Note: the PDK is modified. The flow below ran on IHP SG13G2 with a modified .lib file, in which the cells' delays, pin capacitances and power were randomly rescaled. The results are therefore not those of the original IHP SG13G2. The other PDK files (.lef, .gds, wire RC) are unchanged.

### src/rtl/hist_frame_scheduler_if.sv
// Handshake bundle between the frame scheduler, the top-level controller and
// the input (histogram/CDF) and output (remap) stages.
// Ports: start/num_frames/done/busy/err face the controller; input_* and
//   cdf_* face the input stage; output_*, cdf_min_out and divisor face the
//   output stage. master = scheduler view, slave = environment view.
interface hist_frame_scheduler_if #(
  parameter int CW = 20,
  parameter int FW = 8
);
  logic          start;
  logic [FW-1:0] num_frames;
  logic          input_start;
  logic          input_done;
  logic          cdf_valid;
  logic [CW-1:0] cdf_min;
  logic          input_base_offset;
  logic          output_start;
  logic          output_done;
  logic          output_base_offset;
  logic [CW-1:0] cdf_min_out;
  logic [CW-1:0] divisor;
  logic          busy;
  logic          done;
  logic          err;

  modport master (
    input  start, num_frames, input_done, cdf_valid, cdf_min, output_done,
    output input_start, input_base_offset, output_start, output_base_offset,
           cdf_min_out, divisor, busy, done, err
  );

  modport slave (
    output start, num_frames, input_done, cdf_valid, cdf_min, output_done,
    input  input_start, input_base_offset, output_start, output_base_offset,
           cdf_min_out, divisor, busy, done, err
  );
endinterface

### src/rtl/hist_frame_scheduler.sv
// Multi-frame sequencer for histogram equalisation: ping-pongs two banks so the
//   input stage of frame k+1 overlaps the output stage of frame k.
// Latency: every launch/done pulse appears one cycle after the event enabling it.
// Backpressure: input launch waits for a free bank; output launch waits for a full bank.
// Ports: clock, reset (sync, active-high); bus (master modport) carries start/
//   num_frames/busy/done/err, input stage start/done/cdf/bank, output stage
//   start/done/bank/cdf_min_out/divisor.
module hist_frame_scheduler #(
  parameter int PIXELS = 16384,
  parameter int CW     = 20,
  parameter int FW     = 8
) (
  input  logic                  clock,
  input  logic                  reset,
  hist_frame_scheduler_if.master bus
);

  // One extra bit so the frame counters never wrap, even for N = 2^FW - 1.
  localparam int CNTW = FW + 1;

  typedef enum logic [1:0] {
    S_IDLE,
    S_RUN,
    S_DONE
  } state_t;

  state_t          state;
  logic [FW-1:0]   n_frames;
  logic [CNTW-1:0] in_cnt;
  logic [CNTW-1:0] out_cnt;
  logic            in_active;
  logic            out_active;
  logic [1:0]      full;
  logic [CW-1:0]   cdf_bank [2];
  logic            got_cdf;

  // Registered outputs
  logic          input_start_q;
  logic          input_off_q;
  logic          output_start_q;
  logic          output_off_q;
  logic [CW-1:0] cdf_out_q;
  logic [CW-1:0] divisor_q;
  logic          busy_q;
  logic          done_q;
  logic          err_q;

  // Post-event view of this cycle: launch decisions look at the state as it
  // will be after this cycle's done/cdf pulses, so a launch lands exactly one
  // cycle after the done pulse that enabled it and never shares its cycle.
  logic            in_fin;
  logic            out_fin;
  logic            got_eff;
  logic [1:0]      full_nx;
  logic [CW-1:0]   cdf_nx [2];
  logic [CNTW-1:0] in_cnt_nx;
  logic [CNTW-1:0] out_cnt_nx;
  logic            in_act_nx;
  logic            out_act_nx;
  logic            in_bank_nx;
  logic            out_bank_nx;
  logic            finish_run;
  logic            launch_in;
  logic            launch_out;
  logic [CW-1:0]   sel_cdf;
  logic [CW:0]     div_wide;
  logic [CW-1:0]   div_val;

  always_comb begin
    // Stage pulses only count while that stage is active (implies RUN).
    in_fin    = in_active & bus.input_done;
    out_fin   = out_active & bus.output_done;
    got_eff   = got_cdf | (in_active & bus.cdf_valid);

    full_nx   = full;
    cdf_nx[0] = cdf_bank[0];
    cdf_nx[1] = cdf_bank[1];
    if (in_active && bus.cdf_valid) begin
      cdf_nx[in_cnt[0]] = bus.cdf_min;
    end
    if (in_fin) begin
      full_nx[in_cnt[0]] = 1'b1;
      // A frame that never reported its CDF minimum remaps with cdf = 0.
      if (!got_eff) begin
        cdf_nx[in_cnt[0]] = '0;
      end
    end
    // The two stages can never be finishing on the same bank: the input stage
    // only writes an empty bank and the output stage only reads a full one.
    if (out_fin) begin
      full_nx[out_cnt[0]] = 1'b0;
    end

    in_cnt_nx   = in_cnt + {{FW{1'b0}}, in_fin};
    out_cnt_nx  = out_cnt + {{FW{1'b0}}, out_fin};
    in_act_nx   = in_active & ~in_fin;
    out_act_nx  = out_active & ~out_fin;
    in_bank_nx  = in_cnt_nx[0];
    out_bank_nx = out_cnt_nx[0];

    finish_run  = (state == S_RUN) && (out_cnt_nx == {1'b0, n_frames});
    launch_in   = (state == S_RUN) && !finish_run && !in_act_nx &&
                  (in_cnt_nx < {1'b0, n_frames}) && !full_nx[in_bank_nx];
    launch_out  = (state == S_RUN) && !finish_run && !out_act_nx &&
                  full_nx[out_bank_nx];

    // Divisor in CW+1 bits so cdf >= PIXELS shows up as zero or negative;
    // clamp those to 1 so the remap never divides by zero.
    sel_cdf  = cdf_nx[out_bank_nx];
    div_wide = (CW + 1)'(PIXELS) - {1'b0, sel_cdf};
    div_val  = (div_wide[CW] || (div_wide == '0)) ? CW'(1) : div_wide[CW-1:0];
  end

  always_ff @(posedge clock) begin
    if (reset) begin
      state          <= S_IDLE;
      n_frames       <= '0;
      in_cnt         <= '0;
      out_cnt        <= '0;
      in_active      <= 1'b0;
      out_active     <= 1'b0;
      full           <= '0;
      cdf_bank[0]    <= '0;
      cdf_bank[1]    <= '0;
      got_cdf        <= 1'b0;
      input_start_q  <= 1'b0;
      input_off_q    <= 1'b0;
      output_start_q <= 1'b0;
      output_off_q   <= 1'b0;
      cdf_out_q      <= '0;
      divisor_q      <= '0;
      busy_q         <= 1'b0;
      done_q         <= 1'b0;
      err_q          <= 1'b0;
    end else begin
      input_start_q  <= 1'b0;
      output_start_q <= 1'b0;
      done_q         <= 1'b0;

      case (state)
        S_IDLE: begin
          if (bus.start) begin
            err_q <= 1'b0;
            if (bus.num_frames == '0) begin
              // Empty job: acknowledge with a done pulse, never go busy.
              done_q <= 1'b1;
            end else begin
              // Frame 0 launches straight from the start acceptance; bank 0
              // is empty here because every previous frame was drained.
              state         <= S_RUN;
              n_frames      <= bus.num_frames;
              in_cnt        <= '0;
              out_cnt       <= '0;
              full          <= '0;
              in_active     <= 1'b1;
              out_active    <= 1'b0;
              got_cdf       <= 1'b0;
              input_start_q <= 1'b1;
              input_off_q   <= 1'b0;
              busy_q        <= 1'b1;
            end
          end
        end

        S_RUN: begin
          in_cnt      <= in_cnt_nx;
          out_cnt     <= out_cnt_nx;
          full        <= full_nx;
          cdf_bank[0] <= cdf_nx[0];
          cdf_bank[1] <= cdf_nx[1];
          got_cdf     <= got_eff;
          in_active   <= in_act_nx;
          out_active  <= out_act_nx;
          if (in_fin && !got_eff) begin
            err_q <= 1'b1;
          end
          if (finish_run) begin
            state  <= S_DONE;
            done_q <= 1'b1;
            busy_q <= 1'b0;
          end
          if (launch_in) begin
            input_start_q <= 1'b1;
            in_active     <= 1'b1;
            input_off_q   <= in_bank_nx;
            got_cdf       <= 1'b0;
          end
          if (launch_out) begin
            output_start_q <= 1'b1;
            out_active     <= 1'b1;
            output_off_q   <= out_bank_nx;
            cdf_out_q      <= sel_cdf;
            divisor_q      <= div_val;
          end
        end

        S_DONE: begin
          state <= S_IDLE;
        end

        default: begin
          state <= S_IDLE;
        end
      endcase
    end
  end

  assign bus.input_start        = input_start_q;
  assign bus.input_base_offset  = input_off_q;
  assign bus.output_start       = output_start_q;
  assign bus.output_base_offset = output_off_q;
  assign bus.cdf_min_out        = cdf_out_q;
  assign bus.divisor            = divisor_q;
  assign bus.busy               = busy_q;
  assign bus.done               = done_q;
  assign bus.err                = err_q;

endmodule

### src/flat_wrapper.sv
// flat-port wrapper written by rule: the top's interface ports become plain ports
module hist_frame_scheduler_flat 
#(
  parameter int PIXELS = 16384,
  parameter int CW     = 20,
  parameter int FW     = 8
)
  (clock, reset, bus_start, bus_num_frames, bus_input_done, bus_cdf_valid, bus_cdf_min, bus_output_done, bus_input_start, bus_input_base_offset, bus_output_start, bus_output_base_offset, bus_cdf_min_out, bus_divisor, bus_busy, bus_done, bus_err);
  hist_frame_scheduler_if #(.CW(CW), .FW(FW)) bus_i ();
  input  logic clock;
  input  logic reset;
  input wire logic [$bits(bus_i.start)-1:0] bus_start;
  input wire logic [$bits(bus_i.num_frames)-1:0] bus_num_frames;
  input wire logic [$bits(bus_i.input_done)-1:0] bus_input_done;
  input wire logic [$bits(bus_i.cdf_valid)-1:0] bus_cdf_valid;
  input wire logic [$bits(bus_i.cdf_min)-1:0] bus_cdf_min;
  input wire logic [$bits(bus_i.output_done)-1:0] bus_output_done;
  output wire logic [$bits(bus_i.input_start)-1:0] bus_input_start;
  output wire logic [$bits(bus_i.input_base_offset)-1:0] bus_input_base_offset;
  output wire logic [$bits(bus_i.output_start)-1:0] bus_output_start;
  output wire logic [$bits(bus_i.output_base_offset)-1:0] bus_output_base_offset;
  output wire logic [$bits(bus_i.cdf_min_out)-1:0] bus_cdf_min_out;
  output wire logic [$bits(bus_i.divisor)-1:0] bus_divisor;
  output wire logic [$bits(bus_i.busy)-1:0] bus_busy;
  output wire logic [$bits(bus_i.done)-1:0] bus_done;
  output wire logic [$bits(bus_i.err)-1:0] bus_err;
  assign bus_i.start = bus_start;
  assign bus_i.num_frames = bus_num_frames;
  assign bus_i.input_done = bus_input_done;
  assign bus_i.cdf_valid = bus_cdf_valid;
  assign bus_i.cdf_min = bus_cdf_min;
  assign bus_i.output_done = bus_output_done;
  assign bus_input_start = bus_i.input_start;
  assign bus_input_base_offset = bus_i.input_base_offset;
  assign bus_output_start = bus_i.output_start;
  assign bus_output_base_offset = bus_i.output_base_offset;
  assign bus_cdf_min_out = bus_i.cdf_min_out;
  assign bus_divisor = bus_i.divisor;
  assign bus_busy = bus_i.busy;
  assign bus_done = bus_i.done;
  assign bus_err = bus_i.err;
  hist_frame_scheduler #(.PIXELS(PIXELS), .CW(CW), .FW(FW)) u_core (.clock(clock), .reset(reset), .bus(bus_i));
endmodule
### config.mk
export PLATFORM = ihp-sg13g2
export DESIGN_NAME = hist_frame_scheduler_flat
export DESIGN_NICKNAME = d
export VERILOG_FILES = /design/src/rtl/hist_frame_scheduler_if.sv /design/src/rtl/hist_frame_scheduler.sv /design/src/flat_wrapper.sv
export SDC_FILE = /design/constraint.sdc
export NUM_CORES = 1
export LEC_CHECK = 0
export BUFFER_PORTS_ARGS = -buffer_cell sg13g2_buf_4
export CAP_MARGIN = 30
export CORE_MARGIN = 30
export CORE_UTILIZATION = 58
export CTS_CLUSTER_DIAMETER = 30
export DETAILED_ROUTE_END_ITERATION = 7
export LIB_FILES = /design/modified/sg13g2_stdcell_typ_1p20V_25C.lib
export PLACE_DENSITY = 0.77
export RECOVER_POWER = 50
export SYNTH_ARGS = -nofsm -noshare
export SYNTH_HDL_FRONTEND = slang
export SYNTH_SLANG_ARGS = --single-unit
### constraint.sdc
create_clock -name clock -period 3.68 [get_ports clock]
set_clock_uncertainty 0.2 [all_clocks]
set_input_delay 0.552 -clock clock [delete_from_list [all_inputs] [get_ports clock]]
set_output_delay 0.552 -clock clock [all_outputs]
set_load 0.05 [all_outputs]
### ihp-sg13g2_excerpts/config.mk
# Excerpt of ihp-sg13g2/config.mk
# The design's config.mk overrides what is set with ?=.
export DONT_USE_CELLS += \
sg13g2_lgcp_1 \
sg13g2_sighold \
sg13g2_slgcp_1 \
sg13g2_dfrbp_2
export MIN_ROUTING_LAYER    ?= Metal2
export MAX_ROUTING_LAYER    ?= Metal5
### ihp-sg13g2_excerpts/tech.lef
# Excerpt of ihp-sg13g2/lef/sg13g2_tech.lef
LAYER Metal1
  TYPE ROUTING ;
  DIRECTION HORIZONTAL ;
  PITCH 0.42 ;
  WIDTH 0.16 ;
END Metal1
LAYER Metal2
  TYPE ROUTING ;
  DIRECTION VERTICAL ;
  PITCH 0.48 ;
  WIDTH 0.20 ;
END Metal2
LAYER Metal3
  TYPE ROUTING ;
  DIRECTION HORIZONTAL ;
  PITCH 0.42 ;
  WIDTH 0.20 ;
END Metal3
LAYER Metal4
  TYPE ROUTING ;
  DIRECTION VERTICAL ;
  PITCH 0.48 ;
  WIDTH 0.20 ;
END Metal4
LAYER Metal5
  TYPE ROUTING ;
  DIRECTION HORIZONTAL ;
  PITCH 0.42 ;
  WIDTH 0.20 ;
END Metal5
# Excerpt of ihp-sg13g2/lef/sg13g2_stdcell.lef
SITE CoreSite
  CLASS CORE ;
  SIZE 0.48 BY 3.78 ;
END CoreSite
### ihp-sg13g2_excerpts/setRC.tcl
# Excerpt of ihp-sg13g2/setRC.tcl
# kohm/um and pF/um, for estimates until the routed wires are extracted.
set_layer_rc -layer Metal2 -resistance 2.53519E-03 -capacitance 1.69121E-04
set_layer_rc -layer Metal3 -resistance 1.54329E-03 -capacitance 1.82832E-04
set_layer_rc -layer Metal4 -resistance 6.31424E-04 -capacitance 1.66454E-04
set_layer_rc -layer Metal5 -resistance 6.84051E-04 -capacitance 8.57431E-05
set_wire_rc -signal -resistance 2.07259E-03 -capacitance 1.73072E-04
set_wire_rc -clock -resistance 2.48603E-03 -capacitance 1.44812E-04
### ihp-sg13g2_excerpts/modified/cells.lib
/* modified .lib (not the original values) */
/* Excerpt of the modified library that the flow read. Cells: for some kinds of gate, the type with
   the most instances after synthesis of run 1. It also covers part of the worst setup path after
   layout of run 1. Delay tables are given for some arcs of that path, cut to the rows and columns
   near its slews and loads. Where several tables fit an arc's edges, the slowest sets its delay;
   tables that set no delay on this path are left out. The other tables are samples, cut to their
   first index points. Everything else is left out. */
/* /design/modified/sg13g2_stdcell_typ_1p20V_25C.lib (modified) */
library (sg13g2_stdcell_typ_1p20V_25C) {
  delay_model : table_lookup;
  capacitive_load_unit (1,pf);
  leakage_power_unit : "1pW";
  time_unit : "1ns";
  voltage_unit : "1V";
  nom_voltage : 1.2;
  power_lut_template (POWER_7x7ds1) {
    variable_1 : input_transition_time;
    variable_2 : total_output_net_capacitance;
  }
  lu_table_template (TIMING_DELAY_7x7ds1) {
    variable_1 : input_net_transition;
    variable_2 : total_output_net_capacitance;
  }
  power_lut_template (passive_POWER_7x1ds1) {
    variable_1 : input_transition_time;
  }
  cell (sg13g2_a21oi_1) {
    area : 9.072;
    cell_leakage_power : 113.332;
    pin (Y) {
      direction : "output";
      function : "!((A1*A2)+B1)";
      internal_power () {
        related_pin : "B1";
        rise_power (POWER_7x7ds1) {
          index_1 ("0.0186, 0.0966");
          index_2 ("0.001, 0.0234, 0.039");
          values ( \
            "0.00216068, 0.00259179, 0.00255202", \
            "0.00210341, 0.00235201, 0.00239829" \
          );
        }
      }
    }
    pin (A1) {
      direction : "input";
      capacitance : 0.00322489;
      rise_capacitance : 0.00319493;
      fall_capacitance : 0.00325485;
    }
    pin (A2) {
      direction : "input";
      capacitance : 0.00326295;
      rise_capacitance : 0.00331253;
      fall_capacitance : 0.00321338;
    }
    pin (B1) {
      direction : "input";
      capacitance : 0.00307977;
      rise_capacitance : 0.00315522;
      fall_capacitance : 0.00300434;
    }
  }
  cell (sg13g2_a22oi_1) {
    area : 10.8486;
    pin (Y) {
      direction : "output";
      function : "!((A1*A2)+(B1*B2))";
      timing () {
        related_pin : "B2";
        timing_sense : negative_unate;
        timing_type : combinational;
        when : "(A1 * !A2)";
        cell_rise (TIMING_DELAY_7x7ds1) {
          index_1 ("0.0186, 0.0966, 0.174");
          index_2 ("0.001, 0.0234");
          values ( \
            "0.0303036, 0.112401", \
            "0.0475653, 0.134325", \
            "0.0585281, 0.155229" \
          );
        }
      }
    }
    pin (A1) {
      direction : "input";
      capacitance : 0.00332086;
      rise_capacitance : 0.00329621;
      fall_capacitance : 0.00334552;
    }
    pin (A2) {
      direction : "input";
      capacitance : 0.00331239;
      rise_capacitance : 0.00336735;
      fall_capacitance : 0.00325743;
    }
    pin (B1) {
      direction : "input";
      capacitance : 0.00325052;
      rise_capacitance : 0.0033973;
      fall_capacitance : 0.00310375;
    }
    pin (B2) {
      direction : "input";
      capacitance : 0.00322647;
      rise_capacitance : 0.00329431;
      fall_capacitance : 0.00315864;
    }
  }
  cell (sg13g2_and2_1) {
    area : 9.072;
    cell_leakage_power : 200.911;
    pin (X) {
      direction : "output";
      function : "(A*B)";
      timing () {
        related_pin : "A";
        timing_sense : positive_unate;
        timing_type : combinational;
        cell_rise (TIMING_DELAY_7x7ds1) {
          index_1 ("0.0186, 0.0966, 0.174");
          index_2 ("0.001, 0.0234, 0.039");
          values ( \
            "0.0444193, 0.0905049, 0.119786", \
            "0.0659864, 0.112724, 0.141954", \
            "0.0801394, 0.127431, 0.156812" \
          );
        }
      }
    }
    pin (A) {
      direction : "input";
      capacitance : 0.00244086;
      rise_capacitance : 0.0024426;
      fall_capacitance : 0.00243911;
    }
    pin (B) {
      direction : "input";
      capacitance : 0.00243468;
      rise_capacitance : 0.00248592;
      fall_capacitance : 0.00238343;
    }
  }
  cell (sg13g2_buf_1) {
    area : 7.2576;
    cell_leakage_power : 73.9124;
    pin (X) {
      direction : "output";
      function : "A";
      timing () {
        related_pin : "A";
        timing_sense : positive_unate;
        timing_type : combinational;
        cell_rise (TIMING_DELAY_7x7ds1) {
          index_1 ("0.0186, 0.0966, 0.174, 0.3294, 0.6408");
          index_2 ("0.001, 0.0234, 0.039, 0.0648");
          values ( \
            "0.0357846, 0.0830268, 0.114402, 0.16619", \
            "0.0597415, 0.107444, 0.13887, 0.190577", \
            "0.0747274, 0.122961, 0.154327, 0.206121", \
            "0.0956938, 0.145947, 0.177254, 0.228814", \
            "0.12388, 0.179286, 0.210324, 0.261819" \
          );
        }
      }
    }
    pin (A) {
      direction : "input";
      capacitance : 0.00169754;
      rise_capacitance : 0.00171955;
      fall_capacitance : 0.00167554;
    }
  }
  cell (sg13g2_dfrbpq_1) {
    area : 48.9888;
    cell_leakage_power : 387.992;
    pin (Q) {
      direction : "output";
      function : "IQ";
      timing () {
        related_pin : "CLK";
        timing_sense : non_unate;
        timing_type : rising_edge;
        cell_rise (TIMING_DELAY_7x7ds1) {
          index_1 ("0.0186, 0.0966");
          index_2 ("0.001, 0.0234, 0.039");
          values ( \
            "0.128176, 0.181676, 0.217195", \
            "0.158984, 0.212956, 0.24857" \
          );
        }
      }
    }
    pin (CLK) {
      direction : "input";
      capacitance : 0.00301895;
      rise_capacitance : 0.00323659;
      fall_capacitance : 0.00276504;
      internal_power () {
        rise_power (passive_POWER_7x1ds1) {
          index_1 ("0.0186, 0.0966");
          values ( \
            "0.0135876, 0.0131124" \
          );
        }
      }
    }
    pin (D) {
      direction : "input";
      capacitance : 0.00154739;
      rise_capacitance : 0.00153639;
      fall_capacitance : 0.00155839;
    }
    pin (RESET_B) {
      direction : "input";
      capacitance : 0.00554446;
      rise_capacitance : 0.00555528;
      fall_capacitance : 0.00553543;
    }
    ff (IQ,IQN) {
      clear : "RESET_B'";
      clocked_on : "CLK";
      next_state : "D";
    }
  }
  cell (sg13g2_inv_1) {
    area : 5.4432;
    cell_leakage_power : 55.4428;
    pin (Y) {
      direction : "output";
      function : "!(A)";
      timing () {
        related_pin : "A";
        timing_sense : negative_unate;
        timing_type : combinational;
        cell_rise (TIMING_DELAY_7x7ds1) {
          index_1 ("0.0186, 0.0966");
          index_2 ("0.001, 0.0234");
          values ( \
            "0.0158348, 0.0653706", \
            "0.0306717, 0.0980818" \
          );
        }
      }
    }
    pin (A) {
      direction : "input";
      capacitance : 0.00326889;
      rise_capacitance : 0.00332789;
      fall_capacitance : 0.00320991;
    }
  }
  cell (sg13g2_mux2_1) {
    area : 18.144;
    cell_leakage_power : 234.022;
    pin (X) {
      direction : "output";
      function : "(!S*A0)+(S*A1)";
      timing () {
        related_pin : "S";
        timing_sense : negative_unate;
        timing_type : combinational;
        when : "(A0 * !A1)";
        cell_fall (TIMING_DELAY_7x7ds1) {
          index_1 ("0.0966, 0.174");
          index_2 ("0.001, 0.0234");
          values ( \
            "0.134154, 0.185638", \
            "0.150747, 0.202139" \
          );
        }
      }
    }
    pin (A0) {
      direction : "input";
      capacitance : 0.00308641;
      rise_capacitance : 0.00313354;
      fall_capacitance : 0.00303927;
    }
    pin (A1) {
      direction : "input";
      capacitance : 0.00320192;
      rise_capacitance : 0.00324886;
      fall_capacitance : 0.00315498;
    }
    pin (S) {
      direction : "input";
      capacitance : 0.00560584;
      rise_capacitance : 0.00565721;
      fall_capacitance : 0.00555447;
    }
  }
  cell (sg13g2_nand2_1) {
    area : 7.2576;
    cell_leakage_power : 81.2456;
    pin (Y) {
      direction : "output";
      function : "!(A*B)";
    }
    pin (A) {
      direction : "input";
      capacitance : 0.00222217;
      rise_capacitance : 0.00225428;
      fall_capacitance : 0.00219005;
    }
    pin (B) {
      direction : "input";
      capacitance : 0.00229315;
      rise_capacitance : 0.00238394;
      fall_capacitance : 0.00220235;
    }
  }
  cell (sg13g2_nand2_2) {
    area : 10.8864;
    pin (Y) {
      direction : "output";
      function : "!(A*B)";
      timing () {
        related_pin : "B";
        timing_sense : negative_unate;
        timing_type : combinational;
        cell_fall (TIMING_DELAY_7x7ds1) {
          index_1 ("0.0186, 0.0966");
          index_2 ("0.001, 0.0468");
          values ( \
            "0.031192, 0.123862", \
            "0.0533406, 0.158242" \
          );
        }
      }
    }
    pin (A) {
      direction : "input";
      capacitance : 0.00430555;
      rise_capacitance : 0.00437685;
      fall_capacitance : 0.00423425;
    }
    pin (B) {
      direction : "input";
      capacitance : 0.00439911;
      rise_capacitance : 0.00458328;
      fall_capacitance : 0.00421494;
    }
  }
  cell (sg13g2_nor2_1) {
    area : 7.2576;
    cell_leakage_power : 79.6066;
    pin (Y) {
      direction : "output";
      function : "!(A+B)";
      internal_power () {
        related_pin : "B";
        rise_power (POWER_7x7ds1) {
          index_1 ("0.0186, 0.0966");
          index_2 ("0.001, 0.0234");
          values ( \
            "0.00210409, 0.00249764", \
            "0.00202551, 0.00225905" \
          );
        }
      }
    }
    pin (A) {
      direction : "input";
      capacitance : 0.00255417;
      rise_capacitance : 0.00253023;
      fall_capacitance : 0.00257811;
    }
    pin (B) {
      direction : "input";
      capacitance : 0.00245201;
      rise_capacitance : 0.00251393;
      fall_capacitance : 0.00239009;
    }
  }
  cell (sg13g2_nor3_2) {
    area : 16.3296;
    pin (Y) {
      direction : "output";
      function : "!(A+B+C)";
      timing () {
        related_pin : "A";
        timing_sense : negative_unate;
        timing_type : combinational;
        cell_rise (TIMING_DELAY_7x7ds1) {
          index_1 ("0.3294, 0.6408");
          index_2 ("0.001, 0.0468");
          values ( \
            "0.138816, 0.391827", \
            "0.161055, 0.462426" \
          );
        }
      }
    }
    pin (A) {
      direction : "input";
      capacitance : 0.00483814;
      rise_capacitance : 0.00478288;
      fall_capacitance : 0.00489339;
    }
    pin (B) {
      direction : "input";
      capacitance : 0.00483151;
      rise_capacitance : 0.00483013;
      fall_capacitance : 0.00483289;
    }
    pin (C) {
      direction : "input";
      capacitance : 0.00468035;
      rise_capacitance : 0.00482425;
      fall_capacitance : 0.00453645;
    }
  }
  cell (sg13g2_o21ai_1) {
    area : 9.072;
    cell_leakage_power : 91.1808;
    pin (Y) {
      direction : "output";
      function : "!((A1+A2)*B1)";
      timing () {
        related_pin : "A2";
        timing_sense : negative_unate;
        timing_type : combinational;
        cell_fall (TIMING_DELAY_7x7ds1) {
          index_1 ("0.0186, 0.0966");
          index_2 ("0.001, 0.0234, 0.039");
          values ( \
            "0.0283121, 0.0962446, 0.142459", \
            "0.0450472, 0.121494, 0.168305" \
          );
        }
      }
    }
    pin (A1) {
      direction : "input";
      capacitance : 0.00289953;
      rise_capacitance : 0.00297919;
      fall_capacitance : 0.00281987;
    }
    pin (A2) {
      direction : "input";
      capacitance : 0.00287292;
      rise_capacitance : 0.00303368;
      fall_capacitance : 0.00271215;
    }
    pin (B1) {
      direction : "input";
      capacitance : 0.00276028;
      rise_capacitance : 0.00283767;
      fall_capacitance : 0.00268289;
    }
  }
  cell (sg13g2_or2_1) {
    area : 9.072;
    cell_leakage_power : 167.747;
    pin (X) {
      direction : "output";
      function : "(A+B)";
      timing () {
        related_pin : "A";
        timing_sense : positive_unate;
        timing_type : combinational;
        cell_rise (TIMING_DELAY_7x7ds1) {
          index_1 ("0.0186, 0.0966, 0.174");
          index_2 ("0.001, 0.0234");
          values ( \
            "0.0462207, 0.10032", \
            "0.0766949, 0.131223", \
            "0.0963475, 0.151588" \
          );
        }
      }
    }
    pin (A) {
      direction : "input";
      capacitance : 0.00224656;
      rise_capacitance : 0.00223796;
      fall_capacitance : 0.00225515;
    }
    pin (B) {
      direction : "input";
      capacitance : 0.00209038;
      rise_capacitance : 0.00213755;
      fall_capacitance : 0.0020432;
    }
  }
  cell (sg13g2_tiehi) {
    area : 7.2576;
    cell_leakage_power : 54.0015;
    pin (L_HI) {
      direction : "output";
      function : "1";
    }
  }
  cell (sg13g2_xnor2_1) {
    area : 14.5152;
    cell_leakage_power : 266.831;
    pin (Y) {
      direction : "output";
      function : "!(A^B)";
      timing () {
        related_pin : "B";
        timing_sense : non_unate;
        timing_type : combinational;
        cell_rise (TIMING_DELAY_7x7ds1) {
          index_1 ("0.0966, 0.174, 0.3294");
          index_2 ("0.0234, 0.039, 0.0648");
          values ( \
            "0.18379, 0.260556, 0.386986", \
            "0.212922, 0.290512, 0.416956", \
            "0.263923, 0.348675, 0.478678" \
          );
        }
      }
    }
    pin (A) {
      direction : "input";
      capacitance : 0.00444121;
      rise_capacitance : 0.00446743;
      fall_capacitance : 0.00441499;
    }
    pin (B) {
      direction : "input";
      capacitance : 0.00401976;
      rise_capacitance : 0.00403659;
      fall_capacitance : 0.00400294;
    }
  }
}
The following results are with the modified .lib, not the original.
# Cells and area after synthesis of run 1, for the excerpt's cell types
# synth_cell_usage
lib_cell	count	total_area_um2
dfrbpq_1	115	5633.7
nor2_1	97	704.0
buf_1	77	558.8
a21oi_1	64	580.6
a22oi_1	63	683.5
nand2_1	53	384.7
o21ai_1	44	399.2
inv_1	27	147.0
xnor2_1	20	290.3
and2_1	18	163.3
mux2_1	17	308.4
or2_1	14	127.0
nor3_2	4	65.3
nand2_2	2	21.8
tiehi	1	7.3
types not in the excerpt (19)	172	1957.7
total	788	12032.5

# Slew, load and delay along the final worst setup path of run 1
# Loads are pin plus wire capacitance. Wire resistance can move a delay away from a plain table lookup.
# layout_launch
kind	input port to flip-flop
port_arrival_ns	0.5520
# layout_path_arcs
lib_cell	pins	edges	input_wire_delay_ns	input_slew_ns	output_load_pF	cell_delay_ns	t_out_ns
buf_1	A to X	rise to rise	0.0002	0.0003	0.0228	0.0760	0.6282
nand2_2	B to Y	rise to fall	0.0003	0.0717	0.0343	0.1194	0.7479
xnor2_1	B to Y	fall to rise	0.0005	0.1132	0.0587	0.3629	1.1113
buf_1	A to X	rise to rise	0.0014	0.4245	0.0548	0.2182	1.3309
mux2_1	S to X	rise to fall	0.0012	0.1645	0.0040	0.1556	1.4877
a22oi_1	B2 to Y	fall to rise	0.0000	0.0296	0.0173	0.0927	1.5804
nand4_1	D to Y	rise to fall	0.0002	0.1162	0.0385	0.3856	1.9662
nor3_2	A to Y	fall to rise	0.0006	0.4171	0.0112	0.2046	2.1714
xor2_1	B to X	rise to rise	0.0001	0.1441	0.0064	0.1282	2.2996
o21ai_1	A2 to Y	rise to fall	0.0001	0.0743	0.0020	0.0435	2.3432
# layout_capture
t_arrival_ns	2.3432
required_ns	3.6080
path_slack_ns	1.2648

The following results are with the modified .lib, not the original.
==> results by group, run 1 <==
Clock network
  • H-tree depth: 5
  • Clock Pin Slew Worst Setup and Hold Paths: 0.02 ns
  • Root Buffer: buf_8
  • Total CTS buffers: 49
  • Worst-Skew Late Latency: 0.23 ns
  • Max Root-Sink Buffers: 3
  • Hold_buf cts: 0
  • CTS tree: done
  • Cts repair resizes: 0
  • Clock sink count: 115
  • Post-CTS setup buffers: 0

Synth
  • Synthesized area: 12,030 um2
  • Sequential fraction of the synthesis area: 46.82%
  • Post-synthesis compound-gate area fraction: 16.54%
  • Yosys top cell by area: dfrbpq_1
  • Commonest cells in the netlist: dfrbpq_1, nor2_1, buf_1
  • Yosys warning total: 1
  • Synthesized flop and latch total: 115
  • Ys flop type: dfrbpq_1
  • Area fraction of the dominant cell type after synthesis: 46.82%
  • Largest family of logic cells by synthesized area: simple AND/OR/NAND/NOR gates
  • XOR/XNOR Fraction of Synth Area: 3.498%
  • Top-count cell post-synth: dfrbpq_1
  • Distinct cell type count of the synthesized netlist: 34
  • Simple-gate share of the synthesized area: 22.33%
  • Syn Area/Cell: 15.27 um2
  • Proportion of synthesized area in mux cells: 3.197%
  • Synthesized instance count: 788
  • Ranking of synthesized cells by area: dfrbpq_1, nor2_1, a22oi_1, a21oi_1, buf_1

Critical path
  • Worst r2r src: u_core.out_active
  • WP data arrival: 2.34 ns
  • Delay of the slowest cell on the worst path: 0.39 ns
  • CP startpoint kind: input pin
  • Worst R2R Setup Slack: 1.47 ns
  • Max FO, Critical Path: 8
  • CP Data Required Time: 3.61 ns
  • Slowest stage cell, crit path: nand4_1
  • CP most frequent cell: buf_1
  • Delay-heaviest family, CP: simple AND/OR/NAND/NOR gates
  • Critical-path cell list: buf_1, nand2_2, xnor2_1, buf_1, mux2_1, a22oi_1, nand4_1, nor3_2, xor2_1, o21ai_1
  • Critical Path Start: bus_output_done
  • Crit Path Class: in -> reg
  • WP buf/inv: 2
  • Setup crit end kind: register

Drt
  • Drc violations: 0
  • Metal2 WL: 12,680 um
  • DR vias: 6,231
  • Detail Route Metal4 WL: 1227 um
  • Via-to-Cell Ratio: 6.169
  • Initial DRT Pass Iterations: 4
  • Routed len/inst: 25.92 um
  • Final wirelength: 26,180 um
  • DR iter-0 viols: 465
  • Antenna viol nets, final: 0
  • Metal3 wire len: 12,230 um

Timing
  • Fin Setup TNS: 0 ns
  • Min cycle time layout: 2.415 ns
  • Actual transition at the worst max-transition pin: 0.4343 ns
  • RSZ-0062 raised after global routing: false
  • Number of setup violations in the final report: 0
  • PnR worst setup slack: 1.265 ns
  • Max-fanout violation count: 1
  • FMAX: 0.4141 GHz
  • Final period utilization: 65.63%
  • Slew Viols, Final: 0
  • Hold Violations, Final: 0
  • Slew margin rel.: 82.68%

Hold path
  • Hold Crit Class: reg -> reg
  • Hold path startpoint: u_core.bus.divisor[11]

Floorplanning
  • Die height: 204.1 um
  • Core Box Area: 20,620 um2
  • Boundary Pins: 81
  • Tapcells: 0
  • Die width: 204.1 um
  • Rows: 38
  • Full die area: 41,640 um2
  • Initial core utilization: 58.38%

Power
  • Design Power: 4.159 mW
  • Max VDD drop: 0.004212 V
  • Leakage: 401.2 nW
  • Pwr Density: 279.3 nW/um2

Layout
  • Nets@finish: 1,033
  • Inserted Diodes: 0
  • Filler Cell Count: 958
  • Area grow syn2layout: 23.76%
  • Share of cells above drive strength 1: 8.218%

Placement
  • Port Buf Inserts: 75
  • Final HPWL DP: 20,410 um
  • Place WS: 1.100 ns
  • Final GP Congestion: 0.5315

Global routing
  • Vias in the first global route: 6,170
  • Grt ovf: 0
  • Largest net degree at the start of global routing: 17
  • First-pass GRT wire length: 40,980 um
  • Initial antenna violation count: 0
  • All-Layer GR Usage: 8.401%

Run status
  • Status: complete, but fails checks
  • Failing checks: fanout limit

Run
  • Max_cap viols: 0
==> worst register-to-register path: stages, from the launching register on <==
cell and delay [ns]:
dfrbpq_1 0.19, nand2_2 0.13, xnor2_1 0.36, buf_1 0.22
mux2_1 0.16, a22oi_1 0.09, nand4_1 0.39, nor3_2 0.21
xor2_1 0.13, o21ai_1 0.04
==> metrics by stage <==
step | instance area, um2 | hold WS, ns | std cells | utilization, %
after floorplan | 12890 | 0.01360 | 906 | -
after global placement | 13660 | 0.02060 | 948 | 66.26
after detailed placement | 13660 | 0.02452 | 948 | 66.26
after CTS | 15240 | 0.02834 | 1010 | 73.90
after global routing | 14890 | 0.03694 | 1010 | 72.25
final | 14890 | 0.02315 | 1010 | 72.25
==> where the power goes <==
part           total [mW]  switching [mW]  internal [mW]
clock                1.72           0.467           1.25
combinational       0.293           0.185          0.108
sequential           2.14          0.0136           2.13
total                4.16           0.666           3.49
==> layout make-up <==
class                      count  area, um2  share of cell area [%]
clock buffer                  49       1504                   10.10
clock inverter                13      70.76                  0.4751
inverter                      27      147.0                  0.9867
multi-input combinational    551       5470                   36.73
sequential                   115       5634                   37.82
tie                          120      870.9                   5.847
timing repair buffer         135       1198                   8.040
==> layer usage <==
| layer | vias to the layer above | global-route usage, % | share of wire [%] |
|---|---|---|---|
| Metal5 | - | 0 | 0.16 |
| Metal4 | 4 | 0.08419 | 4.7 |
| Metal3 | 245 | 13.94 | 47 |
| Metal2 | 2854 | 20.24 | 48 |
| Metal1 | 3128 | - | - |
==> flip-flops by register name (all words and copies together) (netlist names) <==
signal                         count
u_core.bus.busy                    1
u_core.bus.cdf_min_out            20
u_core.bus.divisor                15
u_core.bus.done                    1
u_core.bus.err                     1
u_core.bus.input_base_offset       1
u_core.bus.input_start             1
u_core.bus.output_base_offset      1
u_core.bus.output_start            1
u_core.cdf_bank                   40
u_core.full                        2
u_core.got_cdf                     1
u_core.in_active                   1
u_core.in_cnt                      9
u_core.n_frames                    8
u_core.out_active                  1
u_core.out_cnt                     9
u_core.state                       2
==> cell families (layout without fill, tap and decap cells) <==
group,after synthesis,in the layout
AND/OR/NAND/NOR,308,308
flip-flops,115,115
buffers and inverters,120,224
XOR/XNOR,29,29
multiplexers,19,19
AO/OA/AOI/OAI,195,195
other,2,120
==> path summary, 6_finish.rpt <==
check,cells past startpoint,endpoint
worst max-delay path,10,u_core.bus.divisor[13]
worst min-delay path,2,u_core.bus.divisor[11]
worst max register to register,9,u_core.bus.divisor[13]
worst min register to register,2,u_core.bus.divisor[11]
==> cells in the final DEF (no fill, tap or decap), types with 29 or more instances in the layout <==
cell type	count
inv_1	40
buf_8	33
buf_1	105
nor2_1	97
buf_4	29
a21oi_1	64
dfrbpq_1	115
nand3_1	33
tiehi	115
nand2_1	53
a22oi_1	63
o21ai_1	44
Power figures use the tool's default switching activity.
==> inputs of run 2 (changes only) <==
--- a/config.mk
+++ b/config.mk
@@ -8,11 +8,11 @@
 export BUFFER_PORTS_ARGS = -buffer_cell sg13g2_buf_4
 export CAP_MARGIN = 30
 export CORE_MARGIN = 30
-export CORE_UTILIZATION = 58
+export CORE_UTILIZATION = 53
 export CTS_CLUSTER_DIAMETER = 30
 export DETAILED_ROUTE_END_ITERATION = 7
 export LIB_FILES = /design/modified/sg13g2_stdcell_typ_1p20V_25C.lib
-export PLACE_DENSITY = 0.77
+export PLACE_DENSITY = 0.74
 export RECOVER_POWER = 50
 export SYNTH_ARGS = -nofsm -noshare
 export SYNTH_HDL_FRONTEND = slang
==> constraint.sdc (replaced) <==
create_clock -name clock -period 2.15 [get_ports clock]
set_clock_uncertainty 0.2 [all_clocks]
set_input_delay 0.3225 -clock clock [delete_from_list [all_inputs] [get_ports clock]]
set_output_delay 0.3225 -clock clock [all_outputs]
set_load 0.05 [all_outputs]
The following results are with the modified .lib, not the original.
==> results by group, run 2 (same netlist as run 1, synthesis figures left out) <==
Drt
  • Drc violations: 0 (unchanged)
  • Initial DRT Pass Iterations: 5 (was 4)
  • Antenna viol nets, final: 0 (unchanged)
  • Final wirelength: 27,240 um (was 26,180 um)
  • Routed len/inst: 26.60 um (was 25.92 um)
  • DR iter-0 viols: 372 (was 465)
  • Via-to-Cell Ratio: 6.122 (was 6.169)
  • DR vias: 6,269 (was 6,231)

Global routing
  • All-Layer GR Usage: 8.142% (was 8.401%)
  • Grt ovf: 0 (unchanged)
  • Largest net degree at the start of global routing: 17 (unchanged)
  • Vias in the first global route: 6,309 (was 6,170)
  • Initial antenna violation count: 0 (unchanged)
  • First-pass GRT wire length: 42,530 um (was 40,980 um)

Placement
  • Final HPWL DP: 21,390 um (was 20,410 um)
  • Port Buf Inserts: 75 (unchanged)
  • Final GP Congestion: 0.5292 (was 0.5315)
  • DP Area: 13,770 um2 (was 13,660 um2)
  • Dpl cells: 962 (was 948)

Clock network
  • H-tree depth: 5 (unchanged)
  • Worst-Skew Late Latency: 0.23 ns (about the same)
  • Max Root-Sink Buffers: 3 (unchanged)
  • Hold_buf cts: 0 (unchanged)
  • Total CTS buffers: 49 (unchanged)
  • Post-CTS setup buffers: 0 (unchanged)
  • Clock Pin Slew Worst Setup and Hold Paths: 0.02 ns (about the same)
  • Root Buffer: buf_8 (unchanged)
  • Clock sink count: 115 (unchanged)
  • CTS tree: done (unchanged)
  • Cts repair resizes: 0 (unchanged)

Power
  • Comb power frac: 7.2% (was 7.1%)
  • Leakage: 474.5 nW (was 401.2 nW)
  • Clock network power share: 41.2% (was 41.4%)
  • Internal: 5.985 mW (was 3.493 mW)
  • Sw frac: 15.98% (was 16.01%)
  • Reg power frac: 51.5% (was 51.6%)
  • Max VDD drop: 0.004852 V (was 0.004212 V)
  • Pwr Density: 474.0 nW/um2 (was 279.3 nW/um2)
  • NetSw: 1.138 mW (was 0.6660 mW)

Floorplanning
  • Boundary Pins: 81 (unchanged)
  • Full die area: 44,390 um2 (was 41,640 um2)
  • Tapcells: 0 (unchanged)
  • Rows: 39 (was 38)
  • Die height: 210.7 um (was 204.1 um)
  • Die width: 210.7 um (was 204.1 um)
  • Core Box Area: 22,150 um2 (was 20,620 um2)
  • Initial core utilization: 54.34% (was 58.38%)

Layout
  • Most flops, register: u_core.cdf_bank (unchanged)
  • Finished layout cell area: 15,030 um2 (was 14,890 um2)
  • Inserted Diodes: 0 (unchanged)
  • Non-filler cells, final: 1,024 (was 1,010)
  • Max reg flops: 40 (unchanged)
  • Share of cells above drive strength 1: 8.691% (was 8.218%)
  • Area grow syn2layout: 24.88% (was 23.76%)
  • Most frequent cells in the layout: buf_1, dfrbpq_1, tiehi (was dfrbpq_1, tiehi, buf_1)
  • Filler Cell Count: 1,090 (was 958)
  • Nets@finish: 1,047 (was 1,033)
  • Final Core Density: 67.85% (was 72.25%)

Run status
  • Failing checks: fanout limit (unchanged)
  • Status: complete, but fails checks (unchanged)

Critical path
  • CP startpoint kind: register (was input pin)
  • CP Data Required Time: 2.07 ns (was 3.61 ns)
  • Setup crit end kind: register (unchanged)
  • Max FO, Critical Path: 8 (unchanged)
  • Slowest stage cell, crit path: xnor2_1 (was nand4_1)
  • WP data arrival: 1.77 ns (was 2.34 ns)
  • Delay of the slowest cell on the worst path: 0.23 ns (was 0.39 ns)
  • Critical-path cell list: nand2_2, xnor2_1, buf_1, mux4_1, and4_1, nand4_1, buf_1, nor3_1, xnor2_1, o21ai_1 (was buf_1, nand2_2, xnor2_1, buf_1, mux2_1, a22oi_1, nand4_1, nor3_2, xor2_1, o21ai_1)
  • Crit Path Class: reg -> reg (was in -> reg)

Timing
  • Slew margin rel.: 81.04% (was 82.68%)
  • Worst hold slack: 0.02252 ns (was 0.02315 ns)
  • FMAX: 0.5416 GHz
  • Number of setup violations in the final report: 0 (unchanged)
  • RSZ-0062 raised after global routing: false (unchanged)
  • Final period utilization: 85.89%
  • Fin Setup TNS: 0 ns (unchanged)
  • Max-fanout violation count: 1 (unchanged)
  • Min cycle time layout: 1.847 ns
  • Hold Violations, Final: 0 (unchanged)
  • Slew Viols, Final: 0 (unchanged)
  • Actual transition at the worst max-transition pin: 0.4754 ns (was 0.4343 ns)

Hold path
  • Hold Crit Class: in -> reg (was reg -> reg)

Run
  • Max_cap viols: 0 (unchanged)
[run 2: cell types whose count changed in the layout (fill, tap and decap cells not counted), sizes merged]
cell	previous run	this run
buf	183	197
[run 2: worst paths after layout]
kind                                            startpoint  depth (start not counted)                          to  slack, ns
worst min register to register  u_core.bus.cdf_min_out[15]                          2  u_core.bus.cdf_min_out[15]       0.02
worst max register to register           u_core.out_active                         10       u_core.bus.divisor[9]       0.30
worst min-delay path                     bus_num_frames[2]                          3          u_core.n_frames[2]       0.02
worst max-delay path                     u_core.out_active                         10       u_core.bus.divisor[9]       0.30
[run 2: worst max-delay path: cells and delay by family, from the launching register on]
family,cells,cell delay (ns)
simple gates,4,0.52
mux,1,0.20
xor+xnor,2,0.31
flops,1,0.18
compound gates,1,0.07
buf+inv,2,0.26
[run 2: layout make-up]
type	instances	area, um2	share of cell area (%)
sequential	115	5634	37.49
multi-input combinational	551	5485	36.50
clock buffer	49	1504	10.01
tie	120	870.9	5.795
clock inverter	13	70.76	0.4708
timing repair buffer	149	1317	8.765
inverter	27	147.0	0.9779
[run 2: stage by stage]
stage	power, mW	setup slack [ns]
floorplan	4.044	0.5067
detailed placement	4.206	0.1526
global placement	4.194	0.1934
CTS	7.146	0.3501
global route	7.313	0.1688
finish	7.124	0.3034
[run 2: power groups by stage]
stage | sequential, mW | combinational (mW) | clock, mW
floorplan | 3.71 | 0.331 | 0
global placement | 3.69 | 0.504 | 0
detailed placement | 3.69 | 0.515 | 0
CTS | 3.67 | 0.519 | 2.95
global route | 3.67 | 0.565 | 3.07
finish | 3.67 | 0.516 | 2.94
[run 2: routing by layer]
metal	up-vias	global-route usage, %	wire length (um)
Metal5	-	0	0
Metal4	0	0.02932	777
Metal3	175	12.95	12250
Metal2	2940	20.38	14220
Metal1	3154	-	-
==> inputs of run 3 (changes only) <==
--- a/config.mk
+++ b/config.mk
@@ -5,12 +5,13 @@
 export SDC_FILE = /design/constraint.sdc
 export NUM_CORES = 1
 export LEC_CHECK = 0
-export BUFFER_PORTS_ARGS = -buffer_cell sg13g2_buf_4
 export CAP_MARGIN = 30
 export CORE_MARGIN = 30
-export CORE_UTILIZATION = 53
+export CORE_UTILIZATION = 57
 export CTS_CLUSTER_DIAMETER = 30
 export DETAILED_ROUTE_END_ITERATION = 7
+export DONT_BUFFER_PORTS = 1
+export GPL_TIMING_DRIVEN = 0
 export LIB_FILES = /design/modified/sg13g2_stdcell_typ_1p20V_25C.lib
 export PLACE_DENSITY = 0.74
 export RECOVER_POWER = 50
The following results are with the modified .lib, not the original.
==> results by group, run 3 (same netlist as run 1, synthesis figures left out) <==
Run status
  • Status: complete, but fails checks (unchanged)
  • Failing checks: fanout limit (unchanged)

Floorplanning
  • Core Box Area: 20,820 um2 (was 22,150 um2)
  • Initial core utilization: 57.80% (was 54.34%)
  • Tapcells: 0 (unchanged)
  • Die width: 205.3 um (was 210.7 um)
  • Boundary Pins: 81 (unchanged)
  • Die height: 205.3 um (was 210.7 um)
  • Full die area: 42,150 um2 (was 44,390 um2)
  • Rows: 38 (was 39)

Power
  • Max VDD drop: 0.004222 V (was 0.004852 V)
  • Leakage: 398.7 nW (was 474.5 nW)
  • Pwr Density: 472.5 nW/um2 (was 474.0 nW/um2)

Clock network
  • Clock Pin Slew Worst Setup and Hold Paths: 0.02 ns (about the same)
  • Root Buffer: buf_8 (unchanged)
  • Max Root-Sink Buffers: 3 (unchanged)
  • H-tree depth: 5 (unchanged)
  • CTS tree: done (unchanged)
  • Clock sink count: 115 (unchanged)
  • Cts repair resizes: 0 (unchanged)
  • Total CTS buffers: 49 (unchanged)
  • Worst-Skew Late Latency: 0.22 ns (was 0.23 ns)

Hold path
  • Hold Crit Class: in -> reg (unchanged)

Drt
  • Metal3 wire len: 14,070 um (was 12,250 um)
  • DR iter-0 viols: 517 (was 372)
  • DR vias: 6,513 (was 6,269)
  • Metal2 WL: 14,340 um (was 14,220 um)
  • Initial DRT Pass Iterations: 5 (unchanged)
  • Routed len/inst: 28.93 um (was 26.60 um)
  • Detail Route Metal4 WL: 1672 um (was 777 um)
  • Drc violations: 0 (unchanged)
  • Antenna viol nets, final: 0 (unchanged)
  • Via-to-Cell Ratio: 6.263 (was 6.122)
  • Final wirelength: 30,090 um (was 27,240 um)

Layout
  • Share of cells above drive strength 1: 6.635% (was 8.691%)
  • Register area: 5634 um2 (unchanged)
  • Nets@finish: 1,063 (was 1,047)
  • Filler Cell Count: 956 (was 1,090)
  • Inserted Diodes: 0 (unchanged)
  • Most flops, register: u_core.cdf_bank (unchanged)
  • Non-filler cells, final: 1,040 (was 1,024)
  • Area occupied by multi-input gates: 5478 um2 (was 5485 um2)
  • Most frequent cells in the layout: buf_1, dfrbpq_1, tiehi (unchanged)
  • Max reg flops: 40 (unchanged)
  • Final Core Density: 73.02% (was 67.85%)
  • Area grow syn2layout: 26.34% (was 24.88%)
  • Commonest non-fill, non-tap cell in the layout: buf_1

Global routing
  • Initial antenna violation count: 0 (unchanged)
  • Grt ovf: 0 (unchanged)
  • First-pass GRT wire length: 45,210 um (was 42,530 um)
  • Vias in the first global route: 6,265 (was 6,309)
  • GR Util Metal2: 22.08% (was 20.38%)
  • All-Layer GR Usage: 9.446% (was 8.142%)
  • Metal4 Use GR: 0.5442% (was 0.02932%)
  • Busiest grt layer: Metal2 (unchanged)
  • GR Util Metal3: 15.81% (was 12.95%)
  • Largest net degree at the start of global routing: 17 (unchanged)

Critical path
  • Setup crit end kind: register (unchanged)
  • CP startpoint kind: register (unchanged)
  • Max FO, Critical Path: 8 (unchanged)
  • WP data arrival: 1.94 ns (was 1.77 ns)
  • Crit Path Class: reg -> reg (unchanged)
  • CP Data Required Time: 2.07 ns (about the same)

Run
  • Max_cap viols: 0 (unchanged)

Timing
  • Slew Viols, Final: 0 (unchanged)
  • Fin Setup TNS: 0 ns (unchanged)
  • Number of setup violations in the final report: 0 (unchanged)
  • RSZ-0062 raised after global routing: false (unchanged)
  • Min cycle time layout: 2.026 ns (was 1.847 ns)
  • Actual transition at the worst max-transition pin: 0.3863 ns (was 0.4754 ns)
  • Worst hold slack: 0.006176 ns (was 0.02252 ns)
  • FMAX: 0.4937 GHz (was 0.5416 GHz)
  • Hold Violations, Final: 0 (unchanged)
  • Slew margin rel.: 84.59% (was 81.04%)
  • Final period utilization: 94.21% (was 85.89%)
  • Max-fanout violation count: 1 (unchanged)

Placement
  • Final GP Congestion: 0.5514 (was 0.5292)
  • Dpl cells: 952 (was 962)
  • Final HPWL DP: 22,990 um (was 21,390 um)
  • Port Buf Inserts: 0 (was 75)
run 3: final timing paths:
path                                        startpoint                endpoint  slack (ns)  cells after the start
worst min-delay path                    bus_cdf_min[7]  u_core.cdf_bank[0][27]       0.006                      2
worst max register to register       u_core.out_active   u_core.bus.divisor[5]        0.12                     14
worst min register to register  u_core.cdf_bank[0][13]  u_core.cdf_bank[0][13]        0.03                      2
worst max-delay path                 u_core.out_active   u_core.bus.divisor[5]        0.12                     14
run 3: what timing repair did:
item | CTS | global route
endpoints found under the hold margin | 36 | 0
setup buffers | 0 | 1
endpoints found under the setup margin | 0 | 8
hold buffers | 25 | 0
run 3: layout make-up:
class	count	area share, %
Buffer	93	4.940
Clock inverter	13	0.4654
Multi-Input combinational cell	551	36.03
Inverter	27	0.9666
Sequential cell	115	37.05
Timing Repair Buffer	72	4.928
Tie cell	120	5.728
Clock buffer	49	9.893
run 3: critical path, cell delays in order (launching register included):
cell and delay [ns]:
dfrbpq_1 0.13, buf_2 0.07, nand2_2 0.12, xnor2_1 0.12, buf_4 0.08, buf_4 0.06
buf_1 0.15, nand3_1 0.07, nand3_1 0.14, or2_1 0.12, nor4_2 0.19, nand4_1 0.18
buf_4 0.09, buf_1 0.10, o21ai_1 0.09
run 3: power by group:
| group | switching [mW] | internal [mW] |
|---|---|---|
| clock network | 0.825 | 2.15 |
| logic | 0.310 | 0.199 |
| registers | 0.0557 | 3.65 |
| total | 1.19 | 5.99 |
run 3: metrics by stage:
stage	power, mW	setup slack, ns	instance area (um2)
5_1_grt	7.349	0.009566	15200
2_1_floorplan	4.044	0.5067	12890
4_1_cts	7.167	0.1130	15210
3_5_place_dp	4.182	-0.08468	13230
3_3_place_gp	4.145	0.1901	12890
6_report	7.184	0.1244	15200
run 3: routing by layer:
layer,vias to the layer above,part of all wire (%)
Metal1,3195,-
Metal2,3061,48
Metal3,255,47
Metal4,2,5.6
Metal5,-,0.033
